Note: the PDK is modified. The flow below ran on ASAP7 with modified .lib files, in which the cells' delays, pin capacitances and power were randomly rescaled. The results are therefore not those of the original ASAP7. The other PDK files (.lef, .gds, wire RC) are unchanged.

$ cat src/rtl/pst_wb.sv
// Write-back stage: MEM/WB register, register-file write port, syscall retire (display latch, sticky exit halt).
// Optional macro WB_RETIRE_CNT_EN enables the 32-bit retired-instruction counter; otherwise cnt_retired is tied to 0.
module pst_wb #(
  parameter logic [31:0] SYSCALL_EXIT = 32'd10
) (
  input  logic        clk,
  input  logic        rst_n,
  input  logic        en,
  input  logic        mem_valid,
  input  logic        mem_ctl_rf_we,
  input  logic [4:0]  mem_val_rf_req_w,
  input  logic        mem_sel_rf_w_pc_4,
  input  logic        mem_sel_rf_w_dm,
  input  logic [31:0] mem_pc_4,
  input  logic [31:0] mem_alu_data,
  input  logic [31:0] mem_dm_data,
  input  logic        mem_syscall_en,
  input  logic [31:0] mem_rf_data_a,
  input  logic [31:0] mem_rf_data_b,
  output logic        ctl_rf_we,
  output logic [4:0]  val_rf_req_w,
  output logic [31:0] val_rf_data_w,
  output logic        halt,
  output logic [31:0] disp_data,
  output logic [31:0] cnt_retired
);

  typedef enum logic {RUN, HALT} state_t;

  state_t      state;
  logic        vld_p0;
  logic        we_p0;
  logic        sys_p0;
  logic [4:0]  req_p0;
  logic [31:0] wdata_p0;
  logic [31:0] v0_p0;
  logic [31:0] a0_p0;
  logic        retire;
  logic        exit_ret;

  // PC+4 wins over the data-memory read, which wins over the ALU result.
  function automatic logic [31:0] sel_wdata(input logic sel_pc_4, input logic sel_dm,
                                            input logic [31:0] pc_4, input logic [31:0] dm,
                                            input logic [31:0] alu);
    if (sel_pc_4)    return pc_4;
    else if (sel_dm) return dm;
    else             return alu;
  endfunction

  assign retire   = (state == RUN) && en;
  assign exit_ret = vld_p0 && sys_p0 && (v0_p0 == SYSCALL_EXIT);

  // MEM -> WB boundary
  always_ff @(posedge clk or negedge rst_n) begin
    if (!rst_n) begin
      state     <= RUN;
      vld_p0    <= 1'b0;
      we_p0     <= 1'b0;
      sys_p0    <= 1'b0;
      req_p0    <= '0;
      wdata_p0  <= '0;
      v0_p0     <= '0;
      a0_p0     <= '0;
      disp_data <= '0;
    end else begin
      case (state)
        RUN: begin
          if (en) begin
            if (exit_ret) begin
              // The exit syscall squashes whatever follows it.
              state    <= HALT;
              vld_p0   <= 1'b0;
              we_p0    <= 1'b0;
              sys_p0   <= 1'b0;
              req_p0   <= '0;
              wdata_p0 <= '0;
              v0_p0    <= '0;
              a0_p0    <= '0;
            end else begin
              if (vld_p0 && sys_p0) disp_data <= a0_p0;
              vld_p0   <= mem_valid;
              we_p0    <= mem_valid && mem_ctl_rf_we && (mem_val_rf_req_w != 5'd0);
              sys_p0   <= mem_syscall_en;
              req_p0   <= mem_val_rf_req_w;
              wdata_p0 <= sel_wdata(mem_sel_rf_w_pc_4, mem_sel_rf_w_dm,
                                    mem_pc_4, mem_dm_data, mem_alu_data);
              v0_p0    <= mem_rf_data_a;
              a0_p0    <= mem_rf_data_b;
            end
          end
        end
        HALT: begin
          state <= HALT;
        end
      endcase
    end
  end

`ifdef WB_RETIRE_CNT_EN
  logic [31:0] cnt_p0;

  always_ff @(posedge clk or negedge rst_n) begin
    if (!rst_n)                cnt_p0 <= '0;
    else if (retire && vld_p0) cnt_p0 <= cnt_p0 + 32'd1;
  end

  assign cnt_retired = cnt_p0;
`else
  assign cnt_retired = '0;
`endif

  assign ctl_rf_we     = vld_p0 && we_p0;
  assign val_rf_req_w  = req_p0;
  assign val_rf_data_w = wdata_p0;
  assign halt          = (state == HALT);

endmodule

$ cat config.mk
export PLATFORM = asap7
export DESIGN_NAME = pst_wb
export DESIGN_NICKNAME = d
export VERILOG_FILES = /design/src/rtl/pst_wb.sv
export SDC_FILE = /design/constraint.sdc
export NUM_CORES = 1
export LEC_CHECK = 0
export BUFFER_PORTS_ARGS = -buffer_cell BUFx4_ASAP7_75t_R
export CAP_MARGIN = 40
export CORE_ASPECT_RATIO = 2
export CORE_MARGIN = 1.5
export CORE_UTILIZATION = 25
export CORNER = TC
export CTS_BUF_LIST = BUFx4_ASAP7_75t_R
export DETAILED_ROUTE_END_ITERATION = 8
export GPL_ROUTABILITY_DRIVEN = 1
export SETUP_SLACK_MARGIN = 10.0
export SLEW_MARGIN = 30
export SYNTH_ARGS = -nofsm -noshare
export SYNTH_HDL_FRONTEND = slang
export SYNTH_SLANG_ARGS = --single-unit
export TC_NLDM_LIB_FILES = /design/modified/asap7sc7p5t_AO_RVT_TT_nldm_211120.lib /design/modified/asap7sc7p5t_INVBUF_RVT_TT_nldm_220122.lib /design/modified/asap7sc7p5t_OA_RVT_TT_nldm_211120.lib /design/modified/asap7sc7p5t_SIMPLE_RVT_TT_nldm_211120.lib /design/modified/asap7sc7p5t_SEQ_RVT_TT_nldm_220123.lib
$ cat constraint.sdc
# times in ps, capacitances in fF
create_clock -name clk -period 400 [get_ports clk]
set_input_delay 20 -clock clk [delete_from_list [all_inputs] [get_ports clk]]
set_output_delay 20 -clock clk [all_outputs]
set_load 0.5 [all_outputs]
$ cat asap7_excerpts/config.mk
# Some lines of asap7/config.mk
# A value set with ?= is a default, which the design's own settings replace.
export DONT_USE_CELLS          = *x1p*_ASAP7* *xp*_ASAP7*
export DONT_USE_CELLS          += SDF* ICG*
export IO_PLACER_H             ?= M4
export IO_PLACER_V             ?= M5
export MIN_ROUTING_LAYER       ?= M2
export MIN_CLK_ROUTING_LAYER   ?= M4
export MAX_ROUTING_LAYER       ?= M7
$ cat asap7_excerpts/tech.lef
# Some lines of asap7/lef/asap7_tech_1x_201209.lef
LAYER M2
  TYPE ROUTING ;
  DIRECTION HORIZONTAL ;
  WIDTH 0.018 ;
  PITCH 0.045 0.036 ;
END M2
LAYER M3
  TYPE ROUTING ;
  DIRECTION VERTICAL ;
  PITCH 0.036 ;
  WIDTH 0.018 ;
END M3
LAYER M4
  TYPE ROUTING ;
  DIRECTION HORIZONTAL ;
  PITCH 0.048 ;
  WIDTH 0.024 ;
END M4
LAYER M5
  TYPE ROUTING ;
  DIRECTION VERTICAL ;
  PITCH 0.048 ;
  WIDTH 0.024 ;
END M5
LAYER M6
  TYPE ROUTING ;
  DIRECTION HORIZONTAL ;
  PITCH 0.064 ;
  WIDTH 0.032 ;
END M6
LAYER M7
  TYPE ROUTING ;
  DIRECTION VERTICAL ;
  PITCH 0.064 ;
  WIDTH 0.032 ;
  TYPE ROUTING ;
  DIRECTION VERTICAL ;
END M7
# Some lines of asap7/lef/asap7sc7p5t_28_R_1x_220121a.lef
SITE asap7sc7p5t
  CLASS CORE ;
  SIZE 0.054 BY 0.270 ;
END asap7sc7p5t
$ cat asap7_excerpts/setRC.tcl
# Some lines of asap7/setRC.tcl
# Resistance in kohm and capacitance in fF, per um of wire. Final timing uses extracted values instead.
set_layer_rc -layer M2 -resistance 4.62311E-02 -capacitance 1.84542E-01
set_layer_rc -layer M3 -resistance 3.63251E-02 -capacitance 1.53955E-01
set_layer_rc -layer M4 -resistance 2.03083E-02 -capacitance 1.89434E-01
set_layer_rc -layer M5 -resistance 1.93005E-02 -capacitance 1.71593E-01
set_layer_rc -layer M6 -resistance 1.18619E-02 -capacitance 1.76146E-01
set_layer_rc -layer M7 -resistance 1.25311E-02 -capacitance 1.47030E-01
set_wire_rc -signal -resistance 3.23151E-02 -capacitance 1.73323E-01
set_wire_rc -clock -resistance 5.13971E-02 -capacitance 1.44549E-01
$ cat asap7_excerpts/modified/cells.lib
/* modified .lib (not the original values) */
/* Excerpt of the modified library that the flow read. It holds, for a selection of cell families,
   the type with the most total area after synthesis of run 1. It also covers part of the worst
   setup path after synthesis of run 1. Some of that path's arcs have their delay table, with only
   the index points near the path's slews and loads. The other tables are samples, cut to their
   first index points. Units and nominal conditions, the same in each file, are given once.
   Everything else is left out. */
/* /design/modified/asap7sc7p5t_AO_RVT_TT_nldm_211120.lib (modified) */
library (asap7sc7p5t_AO_RVT_TT_nldm_211120) {
  delay_model : table_lookup;
  capacitive_load_unit (1,ff);
  leakage_power_unit : "1pW";
  time_unit : "1ps";
  voltage_unit : "1V";
  nom_voltage : 0.7;
  lu_table_template (delay_template_7x7_x1) {
    variable_1 : input_net_transition;
    variable_2 : total_output_net_capacitance;
  }
  cell (AO211x2_ASAP7_75t_R) {
    area : 0.23328;
    leakage_power () {
      value : 433.737;
    }
    pin (Y) {
      direction : output;
      function : "(A1 * A2) + (B) + (C)";
    }
    pin (A1) {
      direction : input;
      capacitance : 0.986071;
    }
    pin (A2) {
      direction : input;
      capacitance : 0.929105;
    }
    pin (B) {
      direction : input;
      capacitance : 0.893946;
    }
    pin (C) {
      direction : input;
      capacitance : 0.937257;
    }
  }
  cell (AO21x1_ASAP7_75t_R) {
    area : 0.08748;
    pin (Y) {
      direction : output;
      function : "(A1 * A2) + (B)";
      timing () {
        related_pin : "A2";
        timing_sense : positive_unate;
        timing_type : combinational;
        cell_rise (delay_template_7x7_x1) {
          index_1 ("20, 40");
          index_2 ("0.72, 1.44, 2.88");
          values ( \
            "34.1692, 39.4542, 49.1665", \
            "40.6269, 46.0513, 56.0122" \
          );
        }
      }
    }
    pin (A1) {
      direction : input;
      capacitance : 0.606067;
    }
    pin (A2) {
      direction : input;
      capacitance : 0.621322;
    }
    pin (B) {
      direction : input;
      capacitance : 0.622103;
    }
  }
}
/* /design/modified/asap7sc7p5t_INVBUF_RVT_TT_nldm_220122.lib (modified) */
library (asap7sc7p5t_INVBUF_RVT_TT_nldm_211120) {
  lu_table_template (delay_template_7x7_x1) {
    variable_1 : input_net_transition;
    variable_2 : total_output_net_capacitance;
  }
  cell (BUFx10_ASAP7_75t_R) {
    area : 0.20412;
    pin (Y) {
      direction : output;
      function : "A";
      timing () {
        related_pin : "A";
        timing_sense : positive_unate;
        timing_type : combinational;
        cell_rise (delay_template_7x7_x1) {
          index_1 ("20, 40");
          index_2 ("11.52, 23.04, 46.08");
          values ( \
            "30.645, 36.5427, 47.2808", \
            "37.4961, 43.3192, 54.1256" \
          );
        }
      }
    }
    pin (A) {
      direction : input;
      capacitance : 1.47247;
    }
  }
  cell (BUFx2_ASAP7_75t_R) {
    area : 0.0729;
    leakage_power () {
      value : 162.347;
    }
    pin (Y) {
      direction : output;
      function : "A";
    }
    pin (A) {
      direction : input;
      capacitance : 0.65182;
    }
  }
  cell (INVx1_ASAP7_75t_R) {
    area : 0.04374;
    leakage_power () {
      value : 101.806;
    }
    pin (Y) {
      direction : output;
      function : "!A";
      timing () {
        related_pin : "A";
        timing_sense : negative_unate;
        timing_type : combinational;
        cell_rise (delay_template_7x7_x1) {
          index_1 ("5, 10, 20");
          index_2 ("0.72, 1.44, 2.88");
          values ( \
            "7.80508, 11.1206, 17.6003", \
            "9.83028, 13.126, 19.5636", \
            "13.1003, 17.2535, 23.916" \
          );
        }
      }
    }
    pin (A) {
      direction : input;
      capacitance : 0.911294;
    }
  }
}
/* /design/modified/asap7sc7p5t_OA_RVT_TT_nldm_211120.lib (modified) */
library (asap7sc7p5t_OA_RVT_TT_nldm_211120) {
  lu_table_template (delay_template_7x7_x1) {
    variable_1 : input_net_transition;
    variable_2 : total_output_net_capacitance;
  }
  power_lut_template (power_template_7x7_x1) {
    variable_1 : input_transition_time;
    variable_2 : total_output_net_capacitance;
  }
  cell (OAI22x1_ASAP7_75t_R) {
    area : 0.1458;
    leakage_power () {
      value : 404.671;
    }
    pin (Y) {
      direction : output;
      function : "(!A1 * !A2) + (!B1 * !B2)";
      timing () {
        related_pin : "A1";
        timing_sense : negative_unate;
        timing_type : combinational;
        cell_rise (delay_template_7x7_x1) {
          index_1 ("5, 10");
          index_2 ("0.72, 1.44");
          values ( \
            "14.3505, 18.4586", \
            "16.0817, 20.2021" \
          );
        }
      }
      internal_power () {
        related_pin : "B2";
        when : "(!A1 * A2 * !B1)";
        rise_power (power_template_7x7_x1) {
          index_1 ("5, 10, 20");
          index_2 ("0.72, 1.44, 2.88");
          values ( \
            "0.578149, 0.579411, 0.581756", \
            "0.568997, 0.569217, 0.575524", \
            "0.561287, 0.564334, 0.568258" \
          );
        }
      }
    }
    pin (A1) {
      direction : input;
      capacitance : 1.41276;
    }
    pin (A2) {
      direction : input;
      capacitance : 1.59482;
    }
    pin (B1) {
      direction : input;
      capacitance : 1.29195;
    }
    pin (B2) {
      direction : input;
      capacitance : 1.48076;
    }
  }
}
/* /design/modified/asap7sc7p5t_SIMPLE_RVT_TT_nldm_211120.lib (modified) */
library (asap7sc7p5t_SIMPLE_RVT_TT_nldm_211120) {
  lu_table_template (delay_template_7x7_x1) {
    variable_1 : input_net_transition;
    variable_2 : total_output_net_capacitance;
  }
  power_lut_template (power_template_7x7_x1) {
    variable_1 : input_transition_time;
    variable_2 : total_output_net_capacitance;
  }
  cell (AND4x1_ASAP7_75t_R) {
    area : 0.10206;
    leakage_power () {
      value : 200.839;
    }
    pin (Y) {
      direction : output;
      function : "(A * B * C * D)";
      timing () {
        related_pin : "A";
        timing_sense : positive_unate;
        timing_type : combinational;
        cell_rise (delay_template_7x7_x1) {
          index_1 ("40, 80, 160");
          index_2 ("0.72, 1.44");
          values ( \
            "53.7252, 60.1031", \
            "64.6606, 71.0716", \
            "80.8958, 87.412" \
          );
        }
      }
    }
    pin (A) {
      direction : input;
      capacitance : 0.903822;
    }
    pin (B) {
      direction : input;
      capacitance : 0.839832;
    }
    pin (C) {
      direction : input;
      capacitance : 0.834942;
    }
    pin (D) {
      direction : input;
      capacitance : 0.863024;
    }
  }
  cell (AND5x1_ASAP7_75t_R) {
    area : 0.11664;
    pin (Y) {
      direction : output;
      function : "(A * B * C * D * E)";
      timing () {
        related_pin : "E";
        timing_sense : positive_unate;
        timing_type : combinational;
        cell_rise (delay_template_7x7_x1) {
          index_1 ("10, 20, 40, 80");
          index_2 ("5.76, 11.52");
          values ( \
            "93.6577, 129.443", \
            "96.0768, 131.85", \
            "99.9569, 135.758", \
            "106.164, 142.041" \
          );
        }
      }
    }
    pin (A) {
      direction : input;
      capacitance : 0.78349;
    }
    pin (B) {
      direction : input;
      capacitance : 0.710846;
    }
    pin (C) {
      direction : input;
      capacitance : 0.709436;
    }
    pin (D) {
      direction : input;
      capacitance : 0.711623;
    }
    pin (E) {
      direction : input;
      capacitance : 0.767636;
    }
  }
  cell (NAND2x1_ASAP7_75t_R) {
    area : 0.08748;
    leakage_power () {
      value : 156.013;
    }
    pin (Y) {
      direction : output;
      function : "(!A) + (!B)";
      timing () {
        related_pin : "A";
        timing_sense : negative_unate;
        timing_type : combinational;
        cell_rise (delay_template_7x7_x1) {
          index_1 ("5, 10, 20");
          index_2 ("0.72, 1.44");
          values ( \
            "15.0468, 19.3449", \
            "17.5341, 21.9733", \
            "22.8385, 27.194" \
          );
        }
      }
      internal_power () {
        related_pin : "B";
        rise_power (power_template_7x7_x1) {
          index_1 ("5, 10");
          index_2 ("0.72, 1.44, 2.88");
          values ( \
            "0.327683, 0.340718, 0.351275", \
            "0.314791, 0.325004, 0.336817" \
          );
        }
      }
    }
    pin (A) {
      direction : input;
      capacitance : 1.21793;
    }
    pin (B) {
      direction : input;
      capacitance : 1.21811;
    }
  }
  cell (NOR2x1_ASAP7_75t_R) {
    area : 0.08748;
    leakage_power () {
      value : 127.197;
    }
    pin (Y) {
      direction : output;
      function : "(!A * !B)";
      timing () {
        related_pin : "A";
        timing_sense : negative_unate;
        timing_type : combinational;
        cell_rise (delay_template_7x7_x1) {
          index_1 ("5, 10, 20");
          index_2 ("0.72, 1.44, 2.88");
          values ( \
            "10.8255, 14.098, 20.545", \
            "12.5793, 15.8777, 22.3581", \
            "15.3639, 19.0341, 25.5493" \
          );
        }
      }
    }
    pin (A) {
      direction : input;
      capacitance : 1.46199;
    }
    pin (B) {
      direction : input;
      capacitance : 1.48508;
    }
  }
  cell (OR5x1_ASAP7_75t_R) {
    area : 0.11664;
    leakage_power () {
      value : 147.498;
    }
    pin (Y) {
      direction : output;
      function : "(A) + (B) + (C) + (D) + (E)";
      timing () {
        related_pin : "A";
        timing_sense : positive_unate;
        timing_type : combinational;
        cell_rise (delay_template_7x7_x1) {
          index_1 ("5, 10");
          index_2 ("0.72, 1.44, 2.88");
          values ( \
            "30.6014, 36.5893, 47.5864", \
            "33.8049, 39.7454, 50.7102" \
          );
        }
      }
    }
    pin (A) {
      direction : input;
      capacitance : 0.749158;
    }
    pin (B) {
      direction : input;
      capacitance : 0.681017;
    }
    pin (C) {
      direction : input;
      capacitance : 0.678609;
    }
    pin (D) {
      direction : input;
      capacitance : 0.679522;
    }
    pin (E) {
      direction : input;
      capacitance : 0.733619;
    }
  }
  cell (TIEHIx1_ASAP7_75t_R) {
    area : 0.04374;
    leakage_power () {
      value : 1.48185;
    }
    pin (H) {
      direction : output;
      function : "1";
    }
  }
}
/* /design/modified/asap7sc7p5t_SEQ_RVT_TT_nldm_220123.lib (modified) */
library (asap7sc7p5t_SEQ_RVT_TT_nldm_220123) {
  lu_table_template (delay_template_7x7) {
    variable_1 : input_net_transition;
    variable_2 : total_output_net_capacitance;
  }
  power_lut_template (passive_power_template_7x1) {
    variable_1 : input_transition_time;
  }
  cell (DFFASRHQNx1_ASAP7_75t_R) {
    area : 0.37908;
    leakage_power () {
      value : 730.044;
    }
    pin (QN) {
      direction : output;
      function : "IQN";
      timing () {
        related_pin : "CLK";
        timing_sense : non_unate;
        timing_type : rising_edge;
        cell_rise (delay_template_7x7) {
          index_1 ("5, 10");
          index_2 ("1.44, 2.88");
          values ( \
            "68.3318, 78.6519", \
            "70.4167, 80.7438" \
          );
        }
      }
    }
    pin (CLK) {
      direction : input;
      capacitance : 0.638801;
      internal_power () {
        when : "(!D * !RESETN * !SETN * !QN)";
        rise_power (passive_power_template_7x1) {
          index_1 ("5, 10");
          values ( \
            "0.242983, 0.240338" \
          );
        }
      }
    }
    pin (D) {
      direction : input;
      capacitance : 0.775117;
    }
    pin (RESETN) {
      direction : input;
      capacitance : 1.02091;
    }
    pin (SETN) {
      direction : input;
      capacitance : 1.48964;
    }
    ff (IQN,IQNN) {
      clear : "!SETN";
      clocked_on : "CLK";
      next_state : "!D";
      preset : "!RESETN";
    }
  }
}
The following results are with the modified .lib, not the original.
### Use of the excerpt's cells after synthesis of run 1

Instances and area
* DFFASRHQNx1: number 137, area 51.934 µm²
* OAI22x1: number 104, area 15.163 µm²
* NAND2x1: number 169, area 14.784 µm²
* AO211x2: number 32, area 7.465 µm²
* BUFx2: number 80, area 5.832 µm²
* AO21x1: number 65, area 5.686 µm²
* INVx1: number 106, area 4.636 µm²
* AND4x1: number 7, area 0.714 µm²
* AND5x1: number 2, area 0.233 µm²
* BUFx10: number 1, area 0.204 µm²
* NOR2x1: number 2, area 0.175 µm²
* OR5x1: number 1, area 0.117 µm²
* TIEHIx1: number 1, area 0.044 µm²
* types not in the excerpt (9): number 49, area 5.745 µm²
* all cells: number 756, area 112.733 µm²

### Worst setup path after synthesis of run 1, arc by arc

OpenSTA, ideal clock, no wires.

* path type: reg-to-reg
* clock arrival at the launching flip-flop: 0.0 ps

Arc by arc
* DFFASRHQNx1: pins CLK to QN, transitions rise to rise, input transition 0.0 ps, fanout 2, output load 2.29 fF, arc delay 72.4 ps, output arrival 72.4 ps
* AND4x1: pins A to Y, transitions rise to rise, input transition 41.2 ps, fanout 1, output load 0.77 fF, arc delay 54.5 ps, output arrival 126.8 ps
* AND5x1: pins E to Y, transitions rise to rise, input transition 23.8 ps, fanout 1, output load 0.90 fF, arc delay 66.6 ps, output arrival 193.4 ps
* AND3x2: pins A to Y, transitions rise to rise, input transition 28.1 ps, fanout 7, output load 5.69 fF, arc delay 67.5 ps, output arrival 261.0 ps
* AND3x1: pins C to Y, transitions rise to rise, input transition 49.9 ps, fanout 1, output load 0.77 fF, arc delay 46.1 ps, output arrival 307.0 ps
* BUFx3: pins A to Y, transitions rise to rise, input transition 21.2 ps, fanout 6, output load 5.31 fF, arc delay 29.0 ps, output arrival 336.0 ps
* BUFx10: pins A to Y, transitions rise to rise, input transition 21.7 ps, fanout 10, output load 20.84 fF, arc delay 36.0 ps, output arrival 372.0 ps
* AO21x1: pins A2 to Y, transitions rise to rise, input transition 27.9 ps, fanout 1, output load 0.78 fF, arc delay 37.1 ps, output arrival 409.2 ps

* arrival: 409.2 ps
* data required time: 366.3 ps
* setup slack: -42.8 ps

The following results are with the modified .lib, not the original.
==> results.sh, run 1 <==
export IMPL_slew_limit_headroom_pct=46.9
export IMPL_crit_required_ps=483
export IMPL_yosys_warnings=1
export IMPL_crit_arrival_ps=514
export IMPL_syn_area_sq_um=113
export IMPL_initial_core_util_pct=25.4
export IMPL_worstSetupStartpoint="v0_p0[8]$_DFFE_PN0P_"
export IMPL_final_max_slew_viol_count=0
export IMPL_nets=1587
export IMPL_n_antenna_cell=0
export IMPL_critPathMostFrequentCell="AND3x4"
export IMPL_drive_above_1_share_pct=46.6
export IMPL_cts_sinks=137
export IMPL_fp_dieH_microns=33.0
export IMPL_yosys_area_top_type_share_pct=46.1
export IMPL_clk_pin_slew_ps=37
export IMPL_core_area_sq_um=444
export IMPL_async_reset_ff_share_pct=100
export IMPL_internal_power_mw=0.838
export IMPL_synth_area_leaders="DFFASRHQNx1, OAI22x1, NAND2x1, AO211x2, BUFx2"
export IMPL_rows=110
export IMPL_num_vias=9164
export IMPL_crit_path_end_kind="flip-flop"
export IMPL_grt_use_m2_pct=12.6
export IMPL_rsz0062_at_grt="yes"
export IMPL_cts_buffers=17
export IMPL_switching_share_pct=34.7
export IMPL_maxCapViolations=0
export IMPL_cts_tree="done"
export IMPL_crit_type="flip-flop to flip-flop"
export IMPL_layout_min_cycle_time_ps=431
export IMPL_syn_inst=756
export IMPL_synthMostInstantiatedCell="NAND2x1"
export IMPL_path_buf_inv=2
export IMPL_synth_avg_cell_area_sq_um=0.149
export IMPL_setup_viol=137
export IMPL_ir_worst_vdd_v=0.00249
export IMPL_drtAntennaViolNets=0
export IMPL_multi_input_area_sq_um=48.4
export IMPL_die_x_microns=18.0
export IMPL_final_area_sq_um=176
export IMPL_grtUsageTotal_pct=6.15
export IMPL_rr_startpoint="v0_p0[8]$_DFFE_PN0P_"
export IMPL_grt_pass1_vias=8798
export IMPL_crit_cells=7
export IMPL_route_detailed_drc=0
export IMPL_dpl_cell_count=1363
export IMPL_yosys_register_bits=137
export IMPL_place_congestion=0.550
export IMPL_yosys_cell_types_count=22
export IMPL_synthTopCellsByCount="NAND2x1, DFFASRHQNx1, INVx1, OAI22x1, BUFx2"
export IMPL_clockPowerShare_pct=29.8
export IMPL_nFillCells=1990
export IMPL_crit_chain="AND4x1 > AND5x1 > AND3x4 > AND3x4 > BUFx12f > BUFx6f > OAI22x1"
export IMPL_grtUsagem3_pct=12.2
export IMPL_setup_ws_ps=-30.7
export IMPL_critPathSlowestCell="DFFASRHQNx1"
export IMPL_final_seq_area_sq_um=51.9
export IMPL_synth_flop_cell="DFFASRHQNx1"
export IMPL_switchingPower_mw=0.446
export IMPL_wl_m4_microns=388
export IMPL_total_power_mw=1.28
export IMPL_worstPathMaxFanout=11
export IMPL_grt_overflow=0
export IMPL_place_port_buffers=243
export IMPL_r2r_setup_slack_ps=-31
export IMPL_slowest_delay_ps=83
export IMPL_ys_seq_area_share_pct=46.1
export IMPL_instances_no_fill=1647
export IMPL_period_share_pct=108
export IMPL_hold_class="input port to async pin"
export IMPL_power_density_nw_per_um2=7290
export IMPL_rr_endpoint="val_rf_data_w[16]$_DFFE_PN0P_"
export IMPL_seqPwrFrac_pct=31.5
export IMPL_htreeDepth=4
export IMPL_dp_hpwl_microns=2300
export IMPL_fmax_mhz=2320
export IMPL_area_growth_pct=56.3
export IMPL_wl_microns=3080
export IMPL_detail_route_vias_per_cell=5.56
export IMPL_critPathTopFamily="simple AND/OR/NAND/NOR gates"
export IMPL_m4_usage_pct=3.91
export IMPL_ioPinCount=276
export IMPL_grt_busiest_layer="M2"
export IMPL_hold_slack_ps=4.09
export IMPL_insertion_delay_ps=95
export IMPL_first_iter_violations=103
export IMPL_wire_per_inst_microns=1.87
export IMPL_r2r_cells=7
export IMPL_grt_pass1_wl_microns=4670
export IMPL_power_leakage_nw=231
export IMPL_cts_max_path_buffers=2
export IMPL_power_frac_comb_pct=38.7
export IMPL_m2Wirelength_microns=1140
export IMPL_skew_ps=8.72
export IMPL_status="finished with violations"
export IMPL_crit_path_start_kind="flip-flop"
export IMPL_worst_slew_pin_slew_ps=170
export IMPL_placed_cell_area_sq_um=151
export IMPL_yosys_area_top_type="DFFASRHQNx1"
export IMPL_grt_max_degree=65
export IMPL_cts_root_buf="BUFx4"
export IMPL_violations="setup timing"
export IMPL_drt_pass1_iterations=4
export IMPL_dr_wl_m3_microns=1490
export IMPL_finalHoldViolCount=0
export IMPL_die_area_sq_um=595
final cells by class:
| class | instances | share of cell area (%) |
|---|---|---|
| well taps | 220 | 3.64 |
| flip-flops and latches | 137 | 29.5 |
| multi-input cells | 419 | 27.5 |
| clock inverters | 15 | 1.21 |
| tie cells | 169 | 4.20 |
| inverters | 106 | 2.64 |
| clock buffers | 17 | 0.985 |
| repair buffers | 564 | 30.4 |
registers in the layout, indices dropped and copies added (netlist names):
register,count
val_rf_data_w,32
we_p0,1
vld_p0,1
disp_data,32
halt,1
val_rf_req_w,5
a0_p0,32
sys_p0,1
v0_p0,32
metrics by stage:
step	setup slack, ps	setup TNS (ps)	util, %
2_1_floorplan	-26.8	-2269	-
3_3_place_gp	-35.1	-3573	34.0
3_5_place_dp	-38.1	-3758	34.0
4_1_cts	-32.2	-3346	38.9
5_1_grt	-43.0	-4956	39.7
6_report	-30.7	-3232	39.7
worst register-to-register path, stage by stage, from the launching register on:
cell and delay (ps):
DFFASRHQNx1 83, AND4x1 56, AND5x1 71, AND3x4 59, AND3x4 56, BUFx12f 29, BUFx6f 46, OAI22x1 19
repair_timing:
item                                   CTS  global route
endpoints found under the hold margin  169            25
pin swaps                               13            16
hold buffers                           210            25
gates cloned                             4             3
setup endpoints to repair              137           137
setup buffers                            6             4
power groups by stage:
stage          Combinational (mW)  Sequential [mW]  Clock, mW
2_1_floorplan               0.217            0.413          0
4_1_cts                     0.494            0.405      0.389
3_3_place_gp                0.434            0.414          0
3_5_place_dp                0.435            0.415          0
5_1_grt                     0.518            0.408      0.403
6_report                    0.497            0.405      0.383
kinds of logic (layout without fill, tap and decap cells):
logic type | count (synthesis) | after routing | synth area share, %
AOI/OAI and AO/OA | 234 | 234 | 28.1
buffers and inverters | 198 | 702 | 11.1
DFF | 137 | 137 | 46.1
other | 2 | 169 | 0.0776
and+or+nand+nor | 185 | 185 | 14.6
worst max-delay path by stage:
stage / end
4_1_cts: a0_p0[11]$_DFFE_PN0P_
3_5_place_dp: val_rf_data_w[17]$_DFFE_PN0P_
6_report: val_rf_data_w[16]$_DFFE_PN0P_
3_3_place_gp: val_rf_req_w[3]$_DFFE_PN0P_
5_1_grt: val_rf_data_w[16]$_DFFE_PN0P_
2_1_floorplan: halt$_DFF_PN0_
layer usage:
metal	share of wire, %	vias to the layer above
M1	-	3622
M2	37	5002
M3	48	483
M4	13	57
M5	1.8	0
M6	0	0
M7	0	-
placed cells by master (no fill, tap or decap), drive strengths merged:
cell	Yosys	layout
AO211	32	32
CKINVDC	0	3
NOR2	2	2
BUF	92	581
AND5	2	2
AND4	7	7
TIELO	1	32
TIEHI	1	137
DFFASRHQN	137	137
AND3	3	3
NAND2	169	169
AO21	65	65
AND2	1	1
OA21	32	32
AOI21	1	1
INV	106	118
OR5	1	1
OAI22	104	104
(Power assumes the default switching activity.)
==> run 2, diff against run 1 <==
--- a/config.mk
+++ b/config.mk
@@ -14,6 +14,7 @@
 export CTS_BUF_LIST = BUFx4_ASAP7_75t_R
 export DETAILED_ROUTE_END_ITERATION = 8
 export GPL_ROUTABILITY_DRIVEN = 1
+export HOLD_SLACK_MARGIN = 10.0
 export SETUP_SLACK_MARGIN = 10.0
 export SLEW_MARGIN = 30
 export SYNTH_ARGS = -nofsm -noshare
The following results are with the modified .lib, not the original.
==> results.sh, run 2 (synthesis gave the netlist of run 1 again) <==
export IMPL_drtAntennaViolNets=0
export IMPL_mostFrequentLayoutCells="BUFx2, BUFx4, NAND2x1, DFFASRHQNx1, TIEHIx1"
export IMPL_rows=110
export IMPL_insertion_delay_ps=95
export IMPL_fp_dieH_microns=33.0
export IMPL_crit_path_end_kind="flip-flop"
export IMPL_grt_max_degree=48
export IMPL_holdPathStages=5
export IMPL_critPathSlowestCell="DFFASRHQNx1"
export IMPL_rsz0062_at_grt="yes"
export IMPL_setup_ws_ps=-31.6
export IMPL_place_ws_ps=-38.1
export IMPL_crit_required_ps=472
export IMPL_finalHoldViolCount=0
export IMPL_period_share_pct=108
export IMPL_worstPathMaxFanout=7
export IMPL_final_max_slew_viol_count=0
export IMPL_crit_chain="AND4x1 > AND5x1 > AND3x4 > BUFx6f > BUFx12f > AO211x2 > OA21x2"
export IMPL_dp_hpwl_microns=2300
export IMPL_htreeDepth=4
export IMPL_instances_no_fill=1708
export IMPL_cts_buffers=17
export IMPL_cts_max_path_buffers=2
export IMPL_power_leakage_nw=238
export IMPL_crit_path_start_kind="flip-flop"
export IMPL_cts_sinks=137
export IMPL_wire_per_inst_microns=1.81
export IMPL_maxCapViolations=0
export IMPL_dpl_cell_count=1363
export IMPL_violations="setup timing"
export IMPL_ioPinCount=276
export IMPL_n_antenna_cell=0
export IMPL_clk_pin_slew_ps=37
export IMPL_wl_microns=3090
export IMPL_route_detailed_drc=0
export IMPL_slowest_delay_ps=84
export IMPL_power_density_nw_per_um2=7190
export IMPL_dr_wl_m3_microns=1510
export IMPL_layout_commonest_cell="BUFx2"
export IMPL_grt_overflow=0
export IMPL_num_vias=9373
export IMPL_m2Wirelength_microns=1120
export IMPL_setup_viol=137
export IMPL_grtUsageTotal_pct=6.25
export IMPL_fmax_mhz=2320
export IMPL_cts_tree="done"
export IMPL_place_congestion=0.550
export IMPL_area_growth_pct=60.4
export IMPL_worst_slew_pin_slew_ps=164
export IMPL_skew_ps=8.74
export IMPL_r2r_cells=7
export IMPL_core_area_sq_um=444
export IMPL_initial_core_util_pct=25.4
export IMPL_detail_route_vias_per_cell=5.49
export IMPL_grt_pass1_vias=9213
export IMPL_crit_arrival_ps=503
export IMPL_hold_class="input port to flip-flop"
export IMPL_drt_pass1_iterations=4
export IMPL_cts_root_buf="BUFx4"
export IMPL_ir_worst_vdd_v=0.00262
export IMPL_crit_type="flip-flop to flip-flop"
export IMPL_status="finished with violations"
export IMPL_slew_limit_headroom_pct=48.8
export IMPL_place_port_buffers=243
export IMPL_first_iter_violations=112
export IMPL_layout_min_cycle_time_ps=432
export IMPL_die_area_sq_um=595
export IMPL_die_x_microns=18.0
export IMPL_grt_pass1_wl_microns=4770
export IMPL_drive_above_1_share_pct=48.8
export IMPL_wl_m4_microns=408
export IMPL_nets=1648
[run 2: cell count changes in the layout (fill, tap and decap cells not counted), sizes merged]
cell,before,now
BUF,581,642
[run 2: timing repair]
item | in CTS | in global routing
hold buffers | 283 | 13
endpoints found under the setup margin | 137 | 137
pin swaps | 13 | 19
setup buffers | 6 | 4
endpoints found under the hold margin | 169 | 12
gates cloned | 4 | 3
[run 2: through the flow]
step	utilization (%)	TNS, ps	power (mW)	instance area, sq um	hold WS (ps)
floorplan	-	-2269	0.630	120	-5.61
global route	40.7	-4947	1.34	181	9.65
CTS	40.2	-3346	1.31	178	-10.3
detailed placement	34.0	-3758	0.850	151	51.6
finish	40.7	-3324	1.30	181	17.4
global placement	34.0	-3573	0.848	151	52.6
[run 2: area by class of cell]
type	instances	area [sq um]
Tie cell	169	7.39
Timing Repair Buffer	625	58.1
Inverter	106	4.65
Clock buffer	17	1.74
Tap cell	220	6.42
Multi-Input combinational cell	419	48.4
Sequential cell	137	51.9
Fill cell	2043	263
Clock inverter	15	2.13
[run 2: critical path: cells and delay by family, from the launching register on]
family / cells / cell delay (ps)
flops: 1 / 84
simple gates: 3 / 186
compound gates: 2 / 84
buf+inv: 2 / 49
[run 2: final timing paths]
check                      slack (ps)                   from                           end
max                               -32   v0_p0[8]$_DFFE_PN0P_      disp_data[0]$_DFFE_PN0P_
min                                17         mem_dm_data[6]  val_rf_data_w[6]$_DFFE_PN0P_
max reg2reg                       -32   v0_p0[8]$_DFFE_PN0P_      disp_data[0]$_DFFE_PN0P_
min reg2reg                        76  a0_p0[22]$_DFFE_PN0P_         a0_p0[22]$_DFFE_PN0P_
max in group asynchronous         275                  rst_n         v0_p0[12]$_DFFE_PN0P_
min in group asynchronous          31                  rst_n         v0_p0[20]$_DFFE_PN0P_
[run 2: where the power goes]
group / leakage, nW / switching [mW] / internal (mW) / total [mW]
registers: 60.8 / 0.0404 / 0.364 / 0.404
clock network: 6.11 / 0.236 / 0.147 / 0.383
logic: 171 / 0.172 / 0.340 / 0.512
total: 238 / 0.449 / 0.851 / 1.30
[run 2: metal layers]
layer / share of wire, % / GRT usage [%] / up-vias
M7: 0 / 0 / -
M1: - / - / 3744
M6: 0 / 0 / 0
M5: 1.8 / 1.41 / 0
M2: 36 / 12.6 / 5079
M3: 49 / 12.6 / 498
M4: 13 / 3.95 / 52
==> run 3, diff against run 2 <==
--- a/config.mk
+++ b/config.mk
@@ -11,7 +11,6 @@
 export CORE_MARGIN = 1.5
 export CORE_UTILIZATION = 25
 export CORNER = TC
-export CTS_BUF_LIST = BUFx4_ASAP7_75t_R
 export DETAILED_ROUTE_END_ITERATION = 8
 export GPL_ROUTABILITY_DRIVEN = 1
 export HOLD_SLACK_MARGIN = 10.0
The following results are with the modified .lib, not the original.
==> results.sh, run 3 (synthesis gave the netlist of run 1 again) <==
export IMPL_status="finished with violations"
export IMPL_violations="setup timing"
export IMPL_die_area_sq_um=595
export IMPL_crit_arrival_ps=506
export IMPL_nets=1615
export IMPL_cts_max_path_buffers=2
export IMPL_route_detailed_drc=0
export IMPL_holdPathStages=5
export IMPL_path_buf_inv=2
export IMPL_power_frac_comb_pct=30.3
export IMPL_internal_power_mw=1.17
export IMPL_grt_use_m2_pct=12.6
export IMPL_slew_limit_headroom_pct=48.4
export IMPL_power_density_nw_per_um2=9110
export IMPL_first_iter_violations=90
export IMPL_final_max_slew_viol_count=0
export IMPL_initial_core_util_pct=25.4
export IMPL_crit_chain="AND4x1 > AND5x1 > AND3x4 > AND3x4 > BUFx12f > BUFx12f > OAI22x1"
export IMPL_n_antenna_cell=0
export IMPL_setup_ws_ps=-29.6
export IMPL_crit_path_end_kind="flip-flop"
export IMPL_maxCapViolations=0
export IMPL_drtAntennaViolNets=0
export IMPL_finalHoldViolCount=0
export IMPL_grt_busiest_layer="M3"
export IMPL_area_growth_pct=62.0
export IMPL_num_vias=9161
export IMPL_ir_worst_vdd_v=0.00477
export IMPL_crit_path_start_kind="flip-flop"
export IMPL_grt_pass1_vias=9127
export IMPL_crit_type="flip-flop to flip-flop"
export IMPL_drive_above_1_share_pct=47.6
export IMPL_dp_hpwl_microns=2300
export IMPL_clk_pin_slew_ps=18
export IMPL_insertion_delay_ps=97
export IMPL_grtUsagem3_pct=12.7
export IMPL_m4_usage_pct=3.81
export IMPL_rr_endpoint="a0_p0[11]$_DFFE_PN0P_"
export IMPL_wl_microns=3070
export IMPL_mostFrequentLayoutCells="BUFx2, BUFx4, NAND2x1, DFFASRHQNx1, TIEHIx1"
export IMPL_r2r_setup_slack_ps=-30
export IMPL_cts_root_buf="BUFx8"
export IMPL_power_leakage_nw=245
export IMPL_r2r_cells=7
export IMPL_worstSetupStartpoint="v0_p0[8]$_DFFE_PN0P_"
export IMPL_rows=110
export IMPL_place_congestion=0.550
export IMPL_htreeDepth=4
export IMPL_place_port_buffers=243
export IMPL_slowest_delay_ps=76
export IMPL_rsz0062_at_grt="yes"
export IMPL_critPathTopFamily="simple AND/OR/NAND/NOR gates"
export IMPL_grt_max_degree=57
export IMPL_fin_util_pct=41.1
export IMPL_worst_slew_pin_slew_ps=165
export IMPL_worstPathMaxFanout=9
export IMPL_hold_path_end="val_rf_data_w[14]$_DFFE_PN0P_"
export IMPL_seqPwrFrac_pct=24.5
export IMPL_total_power_mw=1.66
export IMPL_layout_commonest_cell="BUFx2"
export IMPL_grtUsageTotal_pct=6.27
export IMPL_setup_viol=136
export IMPL_layout_min_cycle_time_ps=430
export IMPL_clockPowerShare_pct=45.2
export IMPL_period_share_pct=107
export IMPL_detail_route_vias_per_cell=5.47
export IMPL_drt_pass1_iterations=4
export IMPL_cts_buffers=17
export IMPL_fmax_mhz=2330
export IMPL_critPathSlowestCell="DFFASRHQNx1"
export IMPL_grt_overflow=0
export IMPL_cts_tree="done"
export IMPL_crit_required_ps=477
export IMPL_rr_startpoint="v0_p0[8]$_DFFE_PN0P_"
export IMPL_min_from="mem_pc_4[14]"
export IMPL_hold_slack_ps=13.6
export IMPL_grt_pass1_wl_microns=4770
export IMPL_hold_class="input port to flip-flop"
export IMPL_skew_ps=9.19
export IMPL_core_area_sq_um=444
export IMPL_cts_sinks=137
export IMPL_wire_per_inst_microns=1.83
export IMPL_ioPinCount=276
export IMPL_die_x_microns=18.0
export IMPL_nFillCells=2008
export IMPL_final_setup_tns_ps=-3318
export IMPL_fp_dieH_microns=33.0
export IMPL_switching_share_pct=29.5
export IMPL_switchingPower_mw=0.491
==> run 3: changes by cell type in the layout (fill, tap and decap cells not counted), sizes merged <==
| cell | change |
|---|---|
| BUF | -33 |
==> run 3: per-stage QoR <==
step           cell area (sq um)  instances  setup slack, ps
6_report                     183       1675            -29.6
2_1_floorplan                120        923            -26.8
5_1_grt                      183       1675            -43.7
3_3_place_gp                 151       1363            -35.1
4_1_cts                      181       1667            -31.9
3_5_place_dp                 151       1363            -38.1
==> run 3: worst max-delay path by stage <==
stage,to,cells past startpoint
3_5_place_dp,val_rf_data_w[17]$_DFFE_PN0P_,7
6_report,a0_p0[11]$_DFFE_PN0P_,7
2_1_floorplan,halt$_DFF_PN0_,7
3_3_place_gp,val_rf_req_w[3]$_DFFE_PN0P_,7
5_1_grt,a0_p0[11]$_DFFE_PN0P_,7
4_1_cts,disp_data[1]$_DFFE_PN0P_,6
==> run 3: tightest hold or removal path, cell delays in order <==
cell and delay (ps):
BUFx2 17, BUFx4 27, NAND2x1 14, AO21x1 33, OAI22x1 17
==> run 3: cell type report <==
class                           instances  area (sq um)  area share, %
Tie cell                              169          7.39           4.05
Multi-Input combinational cell        419          48.4           26.5
Clock buffer                           17          5.31           2.91
Inverter                              106          4.65           2.55
Sequential cell                       137          51.9           28.4
Tap cell                              220          6.42           3.51
Timing Repair Buffer                  592          56.4           30.9
Clock inverter                         15          2.13           1.17
==> run 3: what timing repair did <==
item	in CTS	in global routing
endpoints found under the setup margin	137	137
pin swaps	24	7
hold endpoints to repair	169	3
gates cloned	4	3
hold buffers	262	3
setup buffers	7	2
==> run 3: layer usage <==
metal / vias to the layer above / routed length, microns
M7: - / 0
M6: 0 / 0
M5: 0 / 63
M4: 57 / 402
M3: 507 / 1490
M2: 4919 / 1110
M1: 3678 / -
==> run 3: power by group through the flow <==
stage	Clock, mW	Combinational (mW)	Sequential [mW]
2_1_floorplan	0	0.217	0.413
5_1_grt	0.775	0.526	0.411
3_5_place_dp	0	0.435	0.415
3_3_place_gp	0	0.434	0.414
6_report	0.752	0.505	0.408
4_1_cts	0.760	0.507	0.408
